File: src/rtl/cpu_sequencer.sv
// Multi-cycle control unit: PC, instruction register, condition/flag evaluation and strobe sequencing.
// Optional feature macro: SEQ_SINGLE_STEP_EN adds a Step input and a PAUSE state at instruction boundaries.
module cpu_sequencer #(
  parameter int          PC_WIDTH  = 8,
  parameter logic [31:0] HALT_WORD = 32'hFFFF_FFFF
) (
  input  logic                Clk,
  input  logic                Reset,
  input  logic                Run,
`ifdef SEQ_SINGLE_STEP_EN
  input  logic                Step,
`endif
  input  logic [31:0]         Out_i,
  input  logic [3:0]          New_Flag,
  output logic                Enable_i,
  output logic                RW_ram_i,
  output logic [PC_WIDTH-1:0] Address_in_i,
  output logic [31:0]         IR,
  output logic [3:0]          Flag,
  output logic                Enable,
  output logic                RW_ram,
  output logic                reg_we,
  output logic                Halted,
  output logic [2:0]          state
);

  typedef enum logic [2:0] {
    S_IDLE   = 3'd0,
    S_FETCH  = 3'd1,
    S_DECODE = 3'd2,
    S_EXEC   = 3'd3,
    S_MEM    = 3'd4,
    S_WB     = 3'd5,
    S_HALT   = 3'd6
`ifdef SEQ_SINGLE_STEP_EN
    , S_PAUSE = 3'd7
`endif
  } state_t;

  localparam logic [3:0] OP_LDR = 4'hD;
  localparam logic [3:0] OP_STR = 4'hE;
  localparam logic [3:0] OP_B   = 4'hF;

  state_t              state_q, state_d;
  logic [PC_WIDTH-1:0] pc_q, pc_d;
  logic [31:0]         ir_q, ir_d;
  logic [3:0]          flag_q, flag_d;
  logic                cond_pass;
  state_t              boundary_st;

  wire [3:0] cond   = ir_q[31:28];
  wire [3:0] opcode = ir_q[27:24];
  wire       f_n    = flag_q[3];
  wire       f_z    = flag_q[2];
  wire       f_c    = flag_q[1];
  wire       f_v    = flag_q[0];

  always_comb begin
    cond_pass = 1'b0;
    case (cond)
      4'h0: cond_pass = f_z;
      4'h1: cond_pass = !f_z;
      4'h2: cond_pass = f_c;
      4'h3: cond_pass = !f_c;
      4'h4: cond_pass = f_n;
      4'h5: cond_pass = !f_n;
      4'h6: cond_pass = f_v;
      4'h7: cond_pass = !f_v;
      4'h8: cond_pass = f_c && !f_z;
      4'h9: cond_pass = !f_c || f_z;
      4'hA: cond_pass = (f_n == f_v);
      4'hB: cond_pass = (f_n != f_v);
      4'hC: cond_pass = !f_z && (f_n == f_v);
      4'hD: cond_pass = f_z || (f_n != f_v);
      4'hE: cond_pass = 1'b1;
      default: cond_pass = 1'b0;
    endcase
  end

  // Run is only consulted here, so an instruction in flight always completes.
  always_comb begin
`ifdef SEQ_SINGLE_STEP_EN
    boundary_st = Run ? S_PAUSE : S_IDLE;
`else
    boundary_st = Run ? S_FETCH : S_IDLE;
`endif
  end

  always_comb begin
    state_d = state_q;
    pc_d    = pc_q;
    ir_d    = ir_q;
    flag_d  = flag_q;
    case (state_q)
      S_IDLE: if (Run) state_d = S_FETCH;
      S_FETCH: begin
        ir_d    = Out_i;
        pc_d    = pc_q + {{(PC_WIDTH-1){1'b0}}, 1'b1};
        state_d = S_DECODE;
      end
      S_DECODE: begin
        if (ir_q == HALT_WORD)  state_d = S_HALT;
        else if (!cond_pass)    state_d = boundary_st;
        else                    state_d = S_EXEC;
      end
      S_EXEC: begin
        if (ir_q[23]) flag_d = New_Flag;
        case (opcode)
          OP_LDR, OP_STR: state_d = S_MEM;
          OP_B: begin
            pc_d    = ir_q[PC_WIDTH-1:0];
            state_d = boundary_st;
          end
          default: state_d = S_WB;
        endcase
      end
      S_MEM:  state_d = (opcode == OP_LDR) ? S_WB : boundary_st;
      S_WB:   state_d = boundary_st;
      S_HALT: state_d = S_HALT;
`ifdef SEQ_SINGLE_STEP_EN
      S_PAUSE: begin
        if (!Run)      state_d = S_IDLE;
        else if (Step) state_d = S_FETCH;
      end
`endif
      default: state_d = S_IDLE;
    endcase
  end

  always_ff @(posedge Clk) begin
    if (!Reset) begin
      state_q <= S_IDLE;
      pc_q    <= '0;
      ir_q    <= '0;
      flag_q  <= '0;
    end else begin
      state_q <= state_d;
      pc_q    <= pc_d;
      ir_q    <= ir_d;
      flag_q  <= flag_d;
    end
  end

  // Strobes are gated by Reset so a reset edge during MEM/WB never writes.
  assign Enable_i     = Reset && (state_q == S_FETCH);
  assign RW_ram_i     = Reset && (state_q == S_FETCH);
  assign Enable       = Reset && (state_q == S_MEM);
  assign RW_ram       = Reset && (state_q == S_MEM) && (opcode == OP_LDR);
  assign reg_we       = Reset && (state_q == S_WB);
  assign Halted       = (state_q == S_HALT);
  assign Address_in_i = pc_q;
  assign IR           = ir_q;
  assign Flag         = flag_q;
  assign state        = state_q;

endmodule
File: config.mk
export PLATFORM = ihp-sg13g2
export DESIGN_NAME = cpu_sequencer
export DESIGN_NICKNAME = d
export VERILOG_FILES = /design/src/rtl/cpu_sequencer.sv
export SDC_FILE = /design/constraint.sdc
export NUM_CORES = 1
export LEC_CHECK = 0
export BUFFER_PORTS_ARGS = -buffer_cell sg13g2_buf_2
export CAP_MARGIN = 20
export CORE_MARGIN = 20
export CORE_UTILIZATION = 23
export DETAILED_ROUTE_END_ITERATION = 10
export SKIP_LAST_GASP = 1
export SYNTH_ARGS = -nofsm -noshare
export SYNTH_HDL_FRONTEND = slang
export SYNTH_SLANG_ARGS = --single-unit
File: constraint.sdc
create_clock -name Clk -period 2.6 [get_ports Clk]
set_clock_uncertainty 0.15 [all_clocks]
set_input_delay 0.52 -clock Clk [delete_from_list [all_inputs] [get_ports Clk]]
set_output_delay 0.52 -clock Clk [all_outputs]
set_load 0.02 [all_outputs]
==> reports/results.txt, run 1 <==
Die height = 182 um
Grt ovf = 0
Largest stage delay, worst path = 240 ps
CP Capture Type = primary output
# nets final = 481
Syn. warnings = 1
Synth area leaders = dfrbpq_1 (49%), o21ai_1 (7.6%), a21oi_1 (5.6%)
CORE AREA = 19300 um^2
Tap Cells = 0
Largest net degree at the start of global routing = 9
DRT Wirelength = 12400 um
# Max-Cap Violations = 0
Area Overhead vs Synth = 28.5%
Setup TNS Final = 0 ps
Wl on Metal2 = 6680 um
Initial drt markers = 107
Cell count of the worst reg-to-reg path = 7
Hold depth = 2
Metal3 wire length = 5400 um
Root Buffer = buf_8
Reg clk slew, reported paths = 30 ps
First-pass GRT wire length = 18900 um
Via count = 2460
Post-Syn Area = 4660 um^2
GPL Wtd Cong = 0.567
Vias in the first global route = 2595
Unrepaired setup endpoints after global routing = no
Post-synth top cells = dfrbpq_1 (47), o21ai_1 (39), nand2_1 (35)
PostCTS Resize Cnt = 0
Uppermost layer routed = Metal4
Total CTS buffers = 9
Clk sinks = 47
Setup violators final = 0
Max-fanout violation count = 0
Cells along the critical path = nand2b_1, buf_1, nor3_1, buf_2
VDD IR-drop max = 10.5 mV
Sequential fraction of the synthesis area = 0.494
Initial DRT Pass Iterations = 4
Row count = 36
Hold buffer count at cts = 0
Syn Inst Count = 291
Yosys top cell area share = 0.494
Crit start category = flip-flop
Main synth FF type = dfrbpq_1
Synthesized area per cell = 16.0 um^2
Outcome = complete, no violations
Post-CTS setup buffers = 0
Vias per cell = 5.58
Num ports = 92
Fmax achieved = 0.534 GHz
Drt drc = 0
Worst EP required = 1930 ps
Worst EP arrival = 1200 ps
DRT antenna net count = 0
TritonCTS clock tree = built
P_leak = 851 nW
Power per cell area = 283 nW/um^2
Distinct cells, synth = 29
Critical path buffer and inverter count = 2
Overall routing resource usage = 0.0517
Avg WL per Cell = 28.2 um
Crit path max-delay cell type = nand2b_1
Slew margin rel. = 0.809
Die area = 33300 um^2
Worst Tran Pin Value = 479 ps
Max Slew Vio Count = 0
CP max FO = 8
# H-tree levels = 3
Buffers added on ports = 91
Post-detail-place hpwl = 10200 um
Clk buf depth = 2
Hold crit path type = flip-flop to flip-flop
WS Path Type = flip-flop to primary output
Post-route minimum period = 1870 ps
Most numerous cell in the Yosys netlist = dfrbpq_1
Final Power = 0.00169 W
DP Area = 5780 um^2
Final hold violation count = 0
CP top delay family = simple AND/OR/NAND/NOR gates
Flops & latches, synth = 47
Final instance area = 5990 um^2
Critical path depth = 4
Initial antenna violation count = 0
Effective utilization at floorplan = 0.241
Fraction of layout cells with a size suffix above 1 = 0.231
Crit share post-route = 0.721
Leading area contributor after synthesis = dfrbpq_1
Routed wl Metal4 = 336 um
DIE WIDTH = 182 um
# diodes = 0
Worst skew pair latency = 180 ps
-- per-layer routing --
layer / up-vias / global-route usage
Metal1: 1304 / -
Metal2: 1101 / 0.133
Metal3: 55 / 0.0794
Metal4: 0 / 0.00108
Metal5: - / 0
-- tightest hold or removal path, stage by stage, from the launching register on --
cell and delay, ps:
dfrbpq_1 180, o21ai_1 50, a21oi_1 50
-- final cells by class --
cell class | instances | area [um^2]
inverters | 11 | 59.9
tie cells | 47 | 341
clock inverters | 1 | 5.44
multi-input cells | 210 | 2060
clock buffers | 9 | 212
repair buffers | 116 | 1010
flip-flops and latches | 47 | 2300
fillers | 1340 | 13300
-- flip-flops by register name, summed over array words and instances (netlist names) --
name,count
Address_in_i,8
Flag,4
IR,32
state,3
-- placed cells by master (no fill, tap or decap) --
master     n
xnor2_1    2
nand3b_1   1
mux2_1    12
dfrbpq_1  47
mux4_1     1
and3_1     1
tiehi     47
o21ai_1   39
nand2b_1   4
nor4_1     3
inv_1     12
nor2_1    13
and3_2     1
buf_2     91
nor2b_1    7
a21oi_1   29
nand2_1   35
nand4_1   10
a22oi_1    8
a221oi_1   4
a21o_1     6
nor3_1     8
buf_8      9
buf_1     25
a21oi_2    1
or2_1      2
and2_1    20
nand3_1    3
-- power breakdown --
group | internal (W) | switching (W) | total (W)
combinational | 0.0000803 | 0.000115 | 0.000195
sequential | 0.00103 | 0.0000278 | 0.00106
clock | 0.000256 | 0.000185 | 0.000441
-- logic make-up (layout without fill, tap and decap cells) --
group	Yosys count	after routing	share of synthesized area
flops	47	47	0.494
compound gates	87	87	0.183
other cells	1	47	0.00156
mux	13	13	0.0548
buf+inv	33	137	0.0622
xor+xnor	2	2	0.00622
simple gates	108	108	0.199
-- stage by stage --
stage                     std cells   util  hold slack (ps)  worst slack [ps]
after global routing            441  0.310              192               576
after CTS                       441  0.310              176               648
after floorplan                 337      -              200               607
final                           441  0.310              172               726
after global placement          431  0.299              160               676
after detailed placement        431  0.299              167               679
-- path summary, 6_finish.rpt --
path	startpoint	slack (ps)	endpoint
worst min-delay path	IR[10]	170	IR[10]
worst max register to register	state[2]	830	IR[18]
worst max-delay path	state[2]	730	Enable_i
worst min register to register	IR[10]	170	IR[10]
No activity file was read; power rests on OpenSTA's default activity.
==> run 2: changes to the inputs <==
Clock period 2.6 ns to 1.9 ns, I/O delays scaled along.
==> run 2 against run 1 <==
Compared with the run above:
- setup slack got worse by 460 ps
- combinational power rose by 38%
- sequential share of layout area down 0.10 points
- final cell count grew 0.45%
- first-iteration DRC count down 5.6%
==> reports/results.txt, run 2 (same netlist as run 1, synthesis figures left out) <==
Hold buffer count at cts = 0
DRT antenna net count = 0
TritonCTS clock tree = built
Slew margin rel. = 0.839
Reg clk slew, reported paths = 30 ps
Largest net degree at the start of global routing = 9
Total CTS buffers = 9
# H-tree levels = 3
Outcome = complete, no violations
Reg-to-Reg Start = IR[27]
Vias per cell = 5.57
Placed cell count = 433
Cell count of the worst reg-to-reg path = 7
Min Hold Slack = 169 ps
Most frequent cells in the layout = buf_2 (92), dfrbpq_1 (47), tiehi (47)
Clk sinks = 47
Post-detail-place hpwl = 10100 um
Vias in the first global route = 2540
Worst Tran Pin Value = 404 ps
Largest stage delay, worst path = 240 ps
R2R Setup Slk = 350 ps
Crit share post-route = 0.860
Fmax achieved = 0.612 GHz
Cells along the critical path = buf_1, buf_1, nor3_1, buf_2
Crit start category = flip-flop
CP max FO = 8
CP Capture Type = primary output
Setup TNS Final = 0 ps
Root Buffer = buf_8
DIE WIDTH = 182 um
Final core occ = 0.311
Final Power = 0.00232 W
PostCTS Resize Cnt = 0
RR Endpoint = Address_in_i[1]
Setup violators final = 0
Worst EP required = 1370 ps
CP startpoint = state[1]
Final hold violation count = 0
Most common cell after layout, fill and taps aside = buf_2
Hold crit path type = flip-flop to flip-flop
Via count = 2466
Max Slew Vio Count = 0
Most used cell, CP = buf_1
Final Instance Count excl. Fillers = 443
Worst EP arrival = 1100 ps
Initial antenna violation count = 0
WS Path Type = flip-flop to primary output
DRT Wirelength = 12200 um
VDD IR-drop max = 3.09 mV
Num ports = 92
Max-fanout violation count = 0
Clk buf depth = 2
# nets final = 483
Crit path max-delay cell type = nor3_1
First-pass GRT wire length = 18000 um
Effective utilization at floorplan = 0.241
Overall routing resource usage = 0.0497
Worst skew pair latency = 180 ps
Row count = 36
Initial drt markers = 101
# Max-Cap Violations = 0
Drt drc = 0
Worst setup path endpoint = Enable_i
Post-route minimum period = 1630 ps
Avg WL per Cell = 27.4 um
CORE AREA = 19300 um^2
Die height = 182 um
Post-CTS setup buffers = 0
Fraction of layout cells with a size suffix above 1 = 0.233
Buffers added on ports = 91
Grt ovf = 0
Power per cell area = 387 nW/um^2
Die area = 33300 um^2
P_leak = 854 nW
Max reg flops = 32
Area Overhead vs Synth = 28.8%
Initial DRT Pass Iterations = 4
Tap Cells = 0
# diodes = 0
Unrepaired setup endpoints after global routing = no
GPL Wtd Cong = 0.564
-- run 2: worst min-delay path by stage --
stage | cells after the start | slack, ps | end | start
detailed placement | 2 | 160 | IR[10] | IR[10]
global route | 2 | 200 | IR[12] | IR[12]
floorplan | 2 | 200 | Address_in_i[6] | Address_in_i[6]
global placement | 2 | 160 | IR[20] | IR[20]
finish | 2 | 170 | IR[10] | IR[10]
CTS | 2 | 170 | IR[10] | IR[10]
-- run 2: cell type report --
type	instances	area [um^2]
flip-flops and latches	47	2300
inverters	11	59.9
clock buffers	9	212
tie cells	47	341
multi-input cells	210	2060
clock inverters	1	5.44
repair buffers	118	1020
fillers	1317	13300
-- run 2: power breakdown --
part           switching, W  internal, W  total [W]
clock              0.000256     0.000350   0.000607
combinational      0.000157     0.000111   0.000269
sequential        0.0000382      0.00141    0.00145
total              0.000452      0.00187    0.00232
-- run 2: per-layer routing --
layer,track usage,up-vias,wire [um]
Metal3,0.0795,36,5550
Metal1,-,1314,-
Metal4,0,0,137
Metal5,0,-,0
Metal2,0.124,1116,6480
-- run 2: worst max-delay path, delay by kind of cell (launching register included) --
kind                   cells  cell delay (ps)
and+or+nand+nor            1              240
buffers and inverters      3              490
DFF                        1              200
-- run 2: per-stage QoR --
| step | cell area (um^2) | setup slack, ps |
|---|---|---|
| 6_report | 6010 | 266 |
| 5_1_grt | 6010 | 175 |
| 4_1_cts | 6010 | 249 |
| 3_5_place_dp | 5790 | 395 |
| 3_3_place_gp | 5790 | 429 |
| 2_1_floorplan | 5000 | 187 |
==> run 3: changes to the inputs <==
Settings changed: CORE_ASPECT_RATIO from default to 1.75.
==> run 3 against run 2 <==
Compared with the run above:
- via count is 2.3% higher
- register-to-register slack barely moved
- design area rose by 0.36%
- first-iteration DRC count rose by 90%
- critical path depth stayed put
- global-route usage is 0.38 points higher
- critical endpoint is now Halted
- largest cell class unchanged
==> reports/results.txt, run 3 (same netlist as run 1, synthesis figures left out) <==
DRT Wirelength = 12800 um
Post-route minimum period = 1600 ps
Root Buffer = buf_8
Metal2 usage = 0.144
Vias per cell = 5.65
WS Path Type = flip-flop to primary output
Setup violators final = 0
Avg WL per Cell = 28.6 um
CP max FO = 8
# nets final = 486
Most common cell after layout, fill and taps aside = buf_2
RR Endpoint = state[2]
CORE AREA = 19800 um^2
# H-tree levels = 3
First-pass GRT wire length = 19100 um
Overall routing resource usage = 0.0535
Via count = 2522
Worst hold start = IR[10]
Max-fanout violation count = 0
Largest net degree at the start of global routing = 9
Post-detail-place hpwl = 10800 um
Hold buffer count at cts = 0
Total CTS buffers = 9
Max Slew Vio Count = 0
VDD IR-drop max = 3.92 mV
Unrepaired setup endpoints after global routing = no
Worst setup margin = 301 ps
GR peak layer = Metal2
Outcome = complete, no violations
Initial drt markers = 192
Internal power = 0.00187 W
Reg power frac = 0.625
Vias in the first global route = 2638
# Max-Cap Violations = 0
TritonCTS clock tree = built
Post-CTS setup buffers = 0
Sw Pwr = 0.000448 W
Tap Cells = 0
Area Overhead vs Synth = 29.3%
DIE WIDTH = 148 um
Final hold violation count = 0
Area occupied by multi-input gates = 2060 um^2
Hold depth = 2
Fillers = 1375
Reg area = 2300 um^2
Hold crit path type = flip-flop to flip-flop
Fraction of layout cells with a size suffix above 1 = 0.231
Num ports = 92
Min Hold Slack = 175 ps
Metal3 global-route usage = 0.0759
Metal4 GRT Util = 0.00262
Final core occ = 0.304
Most frequent cells in the layout = buf_2 (92), dfrbpq_1 (47), tiehi (47)
Net Sw Frac = 0.193
CP Capture Type = primary output
Grt ovf = 0
Max reg flops = 32
Worst EP required = 1370 ps
PostCTS Resize Cnt = 0
Comb pwr share = 0.118
Initial antenna violation count = 0
Slew margin rel. = 0.832
Fmax achieved = 0.625 GHz
Crit start category = flip-flop
Row count = 49
Reg clk slew, reported paths = 30 ps
Power per cell area = 385 nW/um^2
Worst Tran Pin Value = 421 ps
Clk pwr share = 0.257
Die height = 228 um
Effective utilization at floorplan = 0.235
R2R Setup Slk = 350 ps
Die area = 33700 um^2
Reg-to-Reg Start = IR[27]
DRT antenna net count = 0
Clk buf depth = 2
Crit share post-route = 0.842
Cell count of the worst reg-to-reg path = 6
Worst skew pair latency = 180 ps
GPL Wtd Cong = 0.561
WHS Endpoint = IR[10]
# diodes = 0
Buffers added on ports = 91
DP Worst Slack = 367 ps
Drt drc = 0
Initial DRT Pass Iterations = 4
Clk sinks = 47
Worst EP arrival = 1070 ps
P_leak = 879 nW
Setup TNS Final = 0 ps
run 3: cell types whose count changed in the layout (fill, tap and decap cells not counted):
cell   previous run  this run
buf_1            26        29
run 3: per-stage QoR:
step,total power [W],cell area [um^2],cells
after floorplan,0.00162,5000,337
after global placement,0.00173,5810,436
after detailed placement,0.00174,5810,436
after CTS,0.00234,6030,446
after global routing,0.00241,6030,446
final,0.00232,6030,446
run 3: area by class of cell:
| class | instances | area share |
|---|---|---|
| clock buffer | 9 | 0.0352 |
| tie | 47 | 0.0566 |
| timing repair buffer | 121 | 0.173 |
| inverter | 11 | 0.00993 |
| sequential | 47 | 0.382 |
| multi-input combinational | 210 | 0.342 |
| clock inverter | 1 | 0.000903 |
run 3: how the worst max path moves through the flow:
stage	slack, ps	startpoint	end	depth (start not counted)
floorplan	190	Reset	RW_ram_i	5
global placement	430	Reset	IR[11]	6
detailed placement	370	IR[26]	state[2]	6
CTS	270	state[1]	Halted	4
global route	180	state[2]	RW_ram	5
finish	300	state[1]	Halted	4
run 3: worst max-delay path, stage by stage, from the launching register on:
cell and delay, ps:
dfrbpq_1 220, buf_1 200, nor2b_1 220, and2_1 150, buf_2 110
run 3: per-layer routing:
metal	share of wire	wire [um]	vias up
Metal1	-	-	1326
Metal2	0.56	7210	1151
Metal3	0.41	5190	45
Metal4	0.028	361	0
Metal5	0	0	-
run 3: power by group through the flow:
stage	Combinational [W]	Sequential [W]	Clock [W]
2_1_floorplan	0.000135	0.00148	0
3_3_place_gp	0.000269	0.00146	0
3_5_place_dp	0.000274	0.00146	0
4_1_cts	0.000275	0.00145	0.000618
5_1_grt	0.000304	0.00146	0.000655
6_report	0.000274	0.00145	0.000598
